$ cat config.mk
export PLATFORM = ihp-sg13g2
export DESIGN_NAME = adbg_module_select
export DESIGN_NICKNAME = d
export VERILOG_FILES = /design/src/rtl/adbg_pkg.sv /design/src/rtl/adbg_module_select.sv
export SDC_FILE = /design/constraint.sdc
export NUM_CORES = 1
export LEC_CHECK = 0
export ABC_CLOCK_PERIOD_IN_PS = 1400
export BUFFER_PORTS_ARGS = -buffer_cell sg13g2_buf_1
export CAP_MARGIN = 10
export CORE_AREA = 24 24 87 90
export DETAILED_ROUTE_END_ITERATION = 12
export DIE_AREA = 0 0 111 114
export PLACE_DENSITY = 0.42
export SLEW_MARGIN = 20
export SYNTH_ARGS = -nofsm -noshare
export SYNTH_HDL_FRONTEND = slang
export SYNTH_SLANG_ARGS = --single-unit
export TNS_END_PERCENT = 100
$ cat constraint.sdc
create_clock -name tck_i -period 1.4 [get_ports tck_i]
set_clock_uncertainty 0.15 [all_clocks]
set_input_delay 0.07 -clock tck_i [delete_from_list [all_inputs] [get_ports tck_i]]
set_output_delay 0.07 -clock tck_i [all_outputs]
set_load 0.05 [all_outputs]
$ cat src/rtl/adbg_pkg.sv
// Shared constants and types for the advanced debug interface.
// Holds module ID encodings and select-command geometry.
package adbg_pkg;

  localparam int DBG_TOP_MAX_MODULES       = 4;
  localparam int DBG_TOP_MODULE_ID_LENGTH  = 2;
  localparam int DBG_TOP_CMD_LEN           = 1 + DBG_TOP_MODULE_ID_LENGTH;

  typedef logic [DBG_TOP_MODULE_ID_LENGTH-1:0] module_id_t;

  localparam module_id_t DBG_TOP_BUSIF_DEBUG_MODULE    = 2'd0;
  localparam module_id_t DBG_TOP_CPU_DEBUG_MODULE      = 2'd1;
  localparam module_id_t DBG_TOP_JSP_DEBUG_MODULE      = 2'd2;
  localparam module_id_t DBG_TOP_RESERVED_DEBUG_MODULE = 2'd3;

endpackage

$ cat src/rtl/adbg_module_select.sv
// JTAG-side module-select controller: decodes select commands and routes TDO.
// Optional sticky select-error status is enabled by defining ADBG_SELECT_ERR_EN.
module adbg_module_select
  import adbg_pkg::*;
#(
  parameter int MAX_MODULES = DBG_TOP_MAX_MODULES,
  parameter int ID_LEN      = DBG_TOP_MODULE_ID_LENGTH,
  parameter int CMD_LEN     = 1 + ID_LEN
) (
  input  logic                   tck_i,
  input  logic                   rst_i,
  input  logic                   debug_select_i,
  input  logic                   capture_dr_i,
  input  logic                   shift_dr_i,
  input  logic                   update_dr_i,
  input  logic                   tdi_i,
  output logic                   tdo_o,
  input  logic [MAX_MODULES-1:0] module_present_i,
  input  logic [MAX_MODULES-1:0] module_tdo_i,
  output logic [MAX_MODULES-1:0] module_select_o,
  output logic [ID_LEN-1:0]      module_id_o
);

  localparam int CNT_W = $clog2(CMD_LEN + 1);
  localparam logic [CNT_W-1:0] CNT_FULL = CNT_W'(CMD_LEN);

  logic [ID_LEN-1:0] id_q, id_d;
  logic [ID_LEN-1:0] id_sr_q, id_sr_d;
  logic [CNT_W-1:0]  bit_cnt_q, bit_cnt_d;
  logic              valid_q, valid_d;
  logic              cmd_flag_q, cmd_flag_d;
  logic              sel_err_q, sel_err_d;

  logic cap_s, upd_s, shf_s;
  logic cmd_accept_s;
  logic status_s;

  // Strobes qualified by the DEBUG instruction; capture > update > shift.
  assign cap_s = debug_select_i & capture_dr_i;
  assign upd_s = debug_select_i & update_dr_i & ~capture_dr_i;
  assign shf_s = debug_select_i & shift_dr_i & ~capture_dr_i & ~update_dr_i;

  assign cmd_accept_s = upd_s & cmd_flag_q & (bit_cnt_q == CNT_FULL);

  // Next-state logic for the command shifter and latched selection.
  always_comb begin
    id_d       = id_q;
    id_sr_d    = id_sr_q;
    bit_cnt_d  = bit_cnt_q;
    valid_d    = valid_q;
    cmd_flag_d = cmd_flag_q;
    sel_err_d  = sel_err_q;
    if (cap_s) begin
      bit_cnt_d  = {CNT_W{1'b0}};
      cmd_flag_d = 1'b0;
    end else if (upd_s) begin
      if (cmd_accept_s) begin
        id_d      = id_sr_q;
        valid_d   = module_present_i[id_sr_q];
        sel_err_d = ~module_present_i[id_sr_q];
      end else begin
        id_d = id_q;
      end
    end else if (shf_s) begin
      if (bit_cnt_q == {CNT_W{1'b0}}) begin
        cmd_flag_d = tdi_i;
      end else begin
        for (int i = 0; i < ID_LEN; i++) begin
          if (bit_cnt_q == CNT_W'(i + 1)) begin
            id_sr_d[i] = tdi_i;
          end else begin
            id_sr_d[i] = id_sr_q[i];
          end
        end
      end
      if (bit_cnt_q < CNT_FULL) begin
        bit_cnt_d = bit_cnt_q + CNT_W'(1);
      end else begin
        bit_cnt_d = bit_cnt_q;
      end
    end else begin
      bit_cnt_d = bit_cnt_q;
    end
  end

  // State registers with synchronous reset.
  always_ff @(posedge tck_i) begin
    if (rst_i) begin
      id_q       <= {ID_LEN{1'b0}};
      id_sr_q    <= {ID_LEN{1'b0}};
      bit_cnt_q  <= {CNT_W{1'b0}};
      valid_q    <= 1'b0;
      cmd_flag_q <= 1'b0;
      sel_err_q  <= 1'b0;
    end else begin
      id_q       <= id_d;
      id_sr_q    <= id_sr_d;
      bit_cnt_q  <= bit_cnt_d;
      valid_q    <= valid_d;
      cmd_flag_q <= cmd_flag_d;
      sel_err_q  <= sel_err_d;
    end
  end

`ifdef ADBG_SELECT_ERR_EN
  assign status_s = sel_err_q;
`else
  assign status_s = 1'b0;
`endif

  // Selects and TDO are derived from registers; selects drop during command scans.
  always_comb begin
    module_select_o = {MAX_MODULES{1'b0}};
    tdo_o           = 1'b0;
    if (valid_q && !cmd_flag_q) begin
      module_select_o = MAX_MODULES'(1) << id_q;
    end else begin
      module_select_o = {MAX_MODULES{1'b0}};
    end
    if (cmd_flag_q) begin
      tdo_o = status_s;
    end else if (valid_q) begin
      tdo_o = module_tdo_i[id_q];
    end else begin
      tdo_o = 1'b0;
    end
  end

  assign module_id_o = id_q;

endmodule

==> results.cfg, run 1 <==
[timing]
hold_viol = 0
maxSlewHeadroom = 0.908
final-setup-viol-count = 0
finalSetupTns_ps = 0
slew_violations = 0
layout_setup_ws_ps = 261
drv_fanout = 0
tightest_slew_ps = 231
layout_min_cycle_time_ps = 1140
fin_crit_sh = 0.814
max_freq_mhz = 878
rsz0062_at_grt = false

[grt]
grt_pass1_vias = 458
antenna_found_initial = 0
grt_max_degree = 9
overflow = 0
grt_first_pass_wirelength_mm = 3.07
grt.total_usage = 0.0238

[critical_path]
r2r_end = valid_q$_SDFFE_PP0P_
cp_top_family = flip-flops
cp_cell_sequence = mux4_1 > and2_1 > buf_1
crit_required_ps = 1180
r2r_cells = 4
crit_type = reg2out
end_kind = output port
reg2reg_from = bit_cnt_q[0]$_SDFFE_PP0P_
cp.depth = 3
worstSetupStartpointType = flop
max_stage_delay_ps = 260
critPathLaunch = module_id_o[1]$_SDFFE_PP0P_
slowest_stage = dfrbpq_1
arrival_ps = 920
crit_fanout = 6
rrSetupSlack_ps = 330
path_buf_inv = 1

[worst_hold_path]
hp-class = in2reg
hp-start = capture_dr_i
min_to = cmd_flag_q$_SDFFE_PP0P_
min_path_cells = 3

[route]
routedWlPerCell_um = 23.3
vias = 462
ant_nets = 0
drc = 0
wl_mm = 1.98
drt_pass1_iterations = 2
drtIter0Drc = 64
avgViaCountPerCell = 5.44

[die]
rows = 16
dieArea_mm2 = 0.0127
tap_cells = 0
placeableCoreArea_mm2 = 0.00380
start_util = 0.227
die_x_um = 111
fp.dieH_um = 114
ios = 22

[clock_tree]
clockRootBuffer = buf_2
cts_tree = done
htreeDepth = 1
clock-sinks = 8
numCtsBuffers = 3
clk_latency_ps = 160
postCtsSetupBuffers = 0
clk_path_buf_depth = 2
cts_resized = 0
path_clk_slew_ps = 50
hold_buffers = 2

[synth]
yosysTopAreaCell = dfrbpq_1
yosysUniqueCellTypes = 18
syn_area_per_cell_um2 = 16.6
ys_ff_latch = 8
netlist_top_cells_area = dfrbpq_1 (45%), mux4_1 (8.8%), a21oi_1 (6.3%), nand2_1 (5.1%), nor2_1 (5.1%)
synth_seq_area_share = 0.455
ys_warn_count = 1
synth_top_area_share = 0.455
synthesis.area_um2 = 862
synthCells = 52

[cells_and_area]
nNetsFinal = 102
final_layout_size_suffix_gt1_frac = 0.0706
areaGrowthSynthToFinish_pct = 30.5
antennaDiodeCount = 0
post-route-util = 0.296
instances_no_fill = 85

[placement]
post-place-cells = 80
dp_hpwl_mm = 1.66
numPortBuffers = 21
pre_cts_ws_ps = 374
gp_congestion = 0.540

[flow_run]
maxCapViolCount = 0

[power_and_ir_drop]
cellPowerDensity_mw_per_mm2 = 382
p_leak_nw = 168
power.total_mw = 0.430
ir_drop_mv = 2.08

[outcome]
status = complete, no violations
registers in the layout (all words and copies together), names as in the netlist:
signal and count:
module_id_o 2, bit_cnt_q 2, valid_q 1, id_sr_q 2, cmd_flag_q 1
layout make-up:
| cell class | count | area (um2) |
|---|---|---|
| clock buffer | 3 | 27.2 |
| fill | 270 | 2680 |
| inverter | 3 | 16.3 |
| multi-input combinational | 40 | 446 |
| sequential | 8 | 392 |
| tie | 8 | 58.1 |
| timing repair buffer | 23 | 185 |
cells in the final DEF, fill, tap and decap left out, types with 3 or more instances in the layout:
| cell | count |
|---|---|
| a21oi_1 | 6 |
| buf_1 | 21 |
| buf_2 | 3 |
| dfrbpq_1 | 8 |
| inv_1 | 3 |
| nand2_1 | 6 |
| nand2b_1 | 4 |
| nor2_1 | 6 |
| nor3_1 | 3 |
| o21ai_1 | 3 |
| tiehi | 8 |
worst register-to-register path, stage by stage, from the launching register on:
cell	delay, ps
dfrbpq_1	250
nand4_1	220
nor2_1	150
nand2_1	80
a21oi_1	90
logic make-up after synthesis:
kind of cell,Yosys count,share of synthesized area
AO/OA/AOI/OAI,10,0.109
buffers and inverters,3,0.0189
flip-flops,8,0.455
multiplexers,3,0.109
other,1,0.00842
AND/OR/NAND/NOR,27,0.299
per-layer routing:
| layer | vias up | track usage | wire (um) |
|---|---|---|---|
| Metal4 | 0 | 0 | 14 |
| Metal5 | - | 0 | 0 |
| Metal2 | 209 | 0.0524 | 874 |
| Metal3 | 4 | 0.0438 | 1090 |
| Metal1 | 249 | - | - |
per-stage QoR:
stage          instance area (um2)  hold slack [ps]
3_3_place_gp                  1070              127
5_1_grt                       1120             30.6
2_1_floorplan                  913            -27.3
3_5_place_dp                  1070              129
6_report                      1120             34.4
4_1_cts                       1120             30.0
where the power goes:
group          switching, mW  internal (mW)
clock network         0.0495         0.0424
logic                 0.0136         0.0145
registers           0.000960          0.309
cell usage after synthesis:
master / count
a21oi_1: 6
mux4_1: 2
tiehi: 1
o21ai_1: 3
nand2_1: 6
dfrbpq_1: 8
nor2b_1: 2
nor3_1: 3
nor4_1: 1
nand2b_1: 4
mux2_1: 1
nand4_1: 1
inv_1: 3
a21o_1: 1
nor2_1: 6
and2_1: 1
nor4_2: 2
nand2b_2: 1
worst max-delay path by stage:
stage                                        to  slack (ps)
finish                                    tdo_o         260
global route                              tdo_o         180
CTS                                       tdo_o         240
detailed placement  module_id_o[1]$_SDFFE_PP0P_         370
global placement        id_sr_q[1]$_SDFFE_PP0P_         400
floorplan                    module_select_o[2]         210
(Power assumes the default switching activity.)
==> inputs of run 2 (changes only) <==
--- a/config.mk
+++ b/config.mk
@@ -5,13 +5,13 @@
 export SDC_FILE = /design/constraint.sdc
 export NUM_CORES = 1
 export LEC_CHECK = 0
-export ABC_CLOCK_PERIOD_IN_PS = 1400
+export ABC_CLOCK_PERIOD_IN_PS = 910
 export BUFFER_PORTS_ARGS = -buffer_cell sg13g2_buf_1
 export CAP_MARGIN = 10
 export CORE_AREA = 24 24 87 90
 export DETAILED_ROUTE_END_ITERATION = 12
 export DIE_AREA = 0 0 111 114
-export PLACE_DENSITY = 0.42
+export PLACE_DENSITY = 0.43
 export SLEW_MARGIN = 20
 export SYNTH_ARGS = -nofsm -noshare
 export SYNTH_HDL_FRONTEND = slang
==> constraint.sdc (replaced) <==
create_clock -name tck_i -period 0.91 [get_ports tck_i]
set_clock_uncertainty 0.15 [all_clocks]
set_input_delay 0.0455 -clock tck_i [delete_from_list [all_inputs] [get_ports tck_i]]
set_output_delay 0.0455 -clock tck_i [all_outputs]
set_load 0.05 [all_outputs]
==> run 2 against run 1 <==
The flow now finishes with violations (setup timing). Register-to-register slack got worse by 400 ps. First-iteration DRC count fell by 63%. Utilization rose by 6.7 points. Global-route usage rose by 0.17 points. Critical path type is now reg2reg.
==> results.cfg, run 2 (synthesis gave the netlist of run 1 again) <==
[die]
placeableCoreArea_mm2 = 0.00380
start_util = 0.227
ios = 22
die_x_um = 111
fp.dieH_um = 114
dieArea_mm2 = 0.0127
rows = 16
tap_cells = 0

[timing]
maxSlewHeadroom = 0.912
fin_crit_sh = 1.07
tightest_slew_ps = 220
finalSetupTns_ps = -341
layout_min_cycle_time_ps = 978
final-setup-viol-count = 9
drv_fanout = 0
slew_violations = 0
hold_slack_ps = 1.95
max_freq_mhz = 1020
rsz0062_at_grt = true
layout_setup_ws_ps = -67.6
hold_viol = 0

[clock_tree]
clock-sinks = 8
clk_path_buf_depth = 2
cts_tree = done
clk_latency_ps = 150
clockRootBuffer = buf_2
htreeDepth = 1
path_clk_slew_ps = 50
numCtsBuffers = 3

[cells_and_area]
seqCellArea_um2 = 399
most-common-layout-cells = buf_1 (24), tiehi (8), buf_2 (6), a21oi_1 (5), buf_8 (5)
fillers = 257
mostFrequentLayoutCell = buf_1
design_area_mm2 = 0.00138
final_layout_size_suffix_gt1_frac = 0.316
areaGrowthSynthToFinish_pct = 60.2
nNetsFinal = 115
multiInputGateArea_um2 = 495
post-route-util = 0.363
antennaDiodeCount = 0

[placement]
dp_hpwl_mm = 1.72
gp_congestion = 0.536
numPortBuffers = 21
place_area_mm2 = 0.00123

[critical_path]
end_kind = flop
crit_type = reg2reg
slowest_stage = dfrbpq_1
crit_required_ps = 790
arrival_ps = 860
crit_fanout = 3
max_stage_delay_ps = 190
cp_cell_sequence = buf_1 > nand4_1 > buf_2 > o21ai_1 > a21oi_2
worstSetupStartpointType = flop

[route]
vias = 500
drt_pass1_iterations = 3
wl_mm = 2.10
drtIter0Drc = 24
drc = 0
avgViaCountPerCell = 5.10
routedWlPerCell_um = 21.4
ant_nets = 0

[worst_hold_path]
hp-class = in2reg

[grt]
grt_pass1_vias = 542
antenna_found_initial = 0
grt_first_pass_wirelength_mm = 3.41
overflow = 0
grt.total_usage = 0.0256
grt_max_degree = 7

[outcome]
violations = setup timing
status = finished with violations

[power_and_ir_drop]
ir_drop_mv = 4.37
p_leak_nw = 158
cellPowerDensity_mw_per_mm2 = 482

[flow_run]
maxCapViolCount = 0
run 2: per-stage QoR:
step           power, mW  std cells  setup slack [ps]
4_1_cts            0.675         96             -71.2
2_1_floorplan      0.503         59              5.03
5_1_grt            0.695         98              -156
6_report           0.666         98             -67.6
3_5_place_dp       0.525         88             -8.62
3_3_place_gp       0.524         88             -4.09
run 2: worst max-delay path, delay by kind of cell, from the launching register on:
family / cells / cell delay (ps)
AOI/OAI and AO/OA: 2 / 200
buffers and inverters: 2 / 200
DFF: 1 / 190
and+or+nand+nor: 1 / 130
run 2: power by group:
part | internal, mW | switching [mW]
sequential | 0.477 | 0.00109
clock | 0.0651 | 0.0735
combinational | 0.0265 | 0.0226
total | 0.568 | 0.0972
run 2: area by class of cell:
cell class,count,area share
clock buffers,3,0.0197
tie cells,8,0.0420
inverters,3,0.0131
flip-flops and latches,8,0.289
repair buffers,36,0.277
multi-input cells,40,0.359
run 2: worst paths after layout:
| kind | startpoint | to | slack (ps) | depth (start not counted) |
|---|---|---|---|---|
| setup / recovery | cmd_flag_q$_SDFFE_PP0P_ | module_id_o[1]$_SDFFE_PP0P_ | -70 | 5 |
| hold / removal | capture_dr_i | cmd_flag_q$_SDFFE_PP0P_ | 2 | 3 |
| setup reg to reg | cmd_flag_q$_SDFFE_PP0P_ | module_id_o[1]$_SDFFE_PP0P_ | -70 | 5 |
| hold reg to reg | bit_cnt_q[1]$_SDFFE_PP0P_ | bit_cnt_q[1]$_SDFFE_PP0P_ | 180 | 2 |
run 2: timing repair:
item,in CTS,in global routing
setup buffers,2,2
resized for setup,8,6
hold endpoints to repair,6,0
endpoints found under the setup margin,9,12
pin swaps,2,4
hold buffers,3,0
run 2: layer usage:
| metal | up-vias | track usage | wire length (um) |
|---|---|---|---|
| Metal5 | - | 0 | 0 |
| Metal4 | 0 | 0 | 37 |
| Metal3 | 6 | 0.0469 | 1130 |
| Metal2 | 219 | 0.0563 | 929 |
| Metal1 | 275 | - | - |
==> inputs of run 3 (changes only) <==
--- a/config.mk
+++ b/config.mk
@@ -12,6 +12,7 @@
 export DETAILED_ROUTE_END_ITERATION = 12
 export DIE_AREA = 0 0 111 114
 export PLACE_DENSITY = 0.43
+export SKIP_CTS_REPAIR_TIMING = 1
 export SLEW_MARGIN = 20
 export SYNTH_ARGS = -nofsm -noshare
 export SYNTH_HDL_FRONTEND = slang
==> run 3 against run 2 <==
Register-to-register slack hardly changed. Critical endpoint unchanged. Global-route usage is 0.074 points lower. The flow still finishes with violations (setup timing). Cell count is 2.0% lower. Routed wire length hardly changed. Highest routed layer unchanged.
==> results.cfg, run 3 (synthesis gave the netlist of run 1 again) <==
[outcome]
status = finished with violations
violations = setup timing

[critical_path]
critPathLaunch = bit_cnt_q[1]$_SDFFE_PP0P_
slowest_stage = dfrbpq_2
crit_type = reg2reg
end_kind = flop
max_stage_delay_ps = 220
arrival_ps = 860
crit_required_ps = 800
worstSetupStartpointType = flop
crit_fanout = 5
cp_cell_sequence = nand4_1 > buf_2 > o21ai_1 > a21oi_2
reg2reg_from = bit_cnt_q[1]$_SDFFE_PP0P_

[clock_tree]
clock-sinks = 8
cts_tree = done
clk_path_buf_depth = 2
htreeDepth = 1
numCtsBuffers = 3
clk_latency_ps = 150
clockRootBuffer = buf_2
path_clk_slew_ps = 50

[timing]
maxSlewHeadroom = 0.913
tightest_slew_ps = 219
hold_slack_ps = 2.05
layout_setup_ws_ps = -65.9
slew_violations = 0
max_freq_mhz = 1020
fin_crit_sh = 1.07
drv_fanout = 0
rsz0062_at_grt = true
hold_viol = 0
final-setup-viol-count = 9
layout_min_cycle_time_ps = 976

[route]
avgViaCountPerCell = 5.32
ant_nets = 0
drc = 0
wl_metal3_mm = 1.16
wirelength_metal2_um = 917
drtIter0Drc = 22
wl_mm = 2.10
vias = 511
wl_metal4_um = 25
drt_pass1_iterations = 2
routedWlPerCell_um = 21.9

[die]
tap_cells = 0
dieArea_mm2 = 0.0127
start_util = 0.227
rows = 16
fp.dieH_um = 114
placeableCoreArea_mm2 = 0.00380
ios = 22
die_x_um = 111

[grt]
grt_max_degree = 7
grt.total_usage = 0.0248
grt_first_pass_wirelength_mm = 3.32
antenna_found_initial = 0
grt_pass1_vias = 526
overflow = 0

[cells_and_area]
post-route-util = 0.367
final_layout_size_suffix_gt1_frac = 0.354
antennaDiodeCount = 0
nNetsFinal = 113
most-common-layout-cells = buf_1 (22), tiehi (8), buf_8 (6)
instances_no_fill = 96
fillers = 259
mostFrequentLayoutCell = buf_1
design_area_mm2 = 0.00140
areaGrowthSynthToFinish_pct = 61.9

[flow_run]
maxCapViolCount = 0

[worst_hold_path]
hp-class = in2reg
hp-start = capture_dr_i

[placement]
post-place-cells = 88
numPortBuffers = 21
gp_congestion = 0.536
place_area_mm2 = 0.00123
dp_hpwl_mm = 1.72

[power_and_ir_drop]
cellPowerDensity_mw_per_mm2 = 480
ir_drop_mv = 4.37
p_leak_nw = 157
[run 3: cell count changes in the layout (fill, tap and decap cells not counted), sizes merged]
| cell | delta |
|---|---|
| buf | -2 |
[run 3: stage by stage]
step / total power, mW / worst slack (ps) / setup TNS, ps
after CTS: 0.666 / -119 / -525
after global placement: 0.524 / -4.09 / -4.09
after floorplan: 0.503 / 5.03 / 0
final: 0.670 / -65.9 / -377
after detailed placement: 0.525 / -8.62 / -8.62
after global routing: 0.697 / -125 / -853
[run 3: cell type report]
class	count	area, um2	area share
clock buffers	3	27.2	0.0195
tie cells	8	58.1	0.0416
multi-input cells	40	506	0.363
repair buffers	34	383	0.274
flip-flops and latches	8	401	0.287
inverters	3	20.0	0.0143
[run 3: critical path: cells and delay by family, from the launching register on]
kind / cells / cell delay (ps)
flops: 1 / 220
compound gates: 2 / 200
simple gates: 1 / 160
buf+inv: 1 / 130
[run 3: final timing paths]
| check | to | slack [ps] | cells after the start |
|---|---|---|---|
| max | module_id_o[1]$_SDFFE_PP0P_ | -70 | 4 |
| min | cmd_flag_q$_SDFFE_PP0P_ | 2 | 3 |
| max reg2reg | module_id_o[1]$_SDFFE_PP0P_ | -70 | 4 |
| min reg2reg | module_id_o[0]$_SDFFE_PP0P_ | 180 | 2 |
[run 3: per-layer routing]
layer   track usage  share of wire  vias up
Metal1            -              -      271
Metal4            0          0.012        0
Metal5            0              0        -
Metal3       0.0460           0.55        6
Metal2       0.0540           0.44      234
[run 3: report_power, final]
group / switching (mW) / internal, mW / total, mW
sequential: 0.00136 / 0.477 / 0.478
combinational: 0.0229 / 0.0271 / 0.0501
clock: 0.0757 / 0.0652 / 0.141
total: 0.100 / 0.569 / 0.670
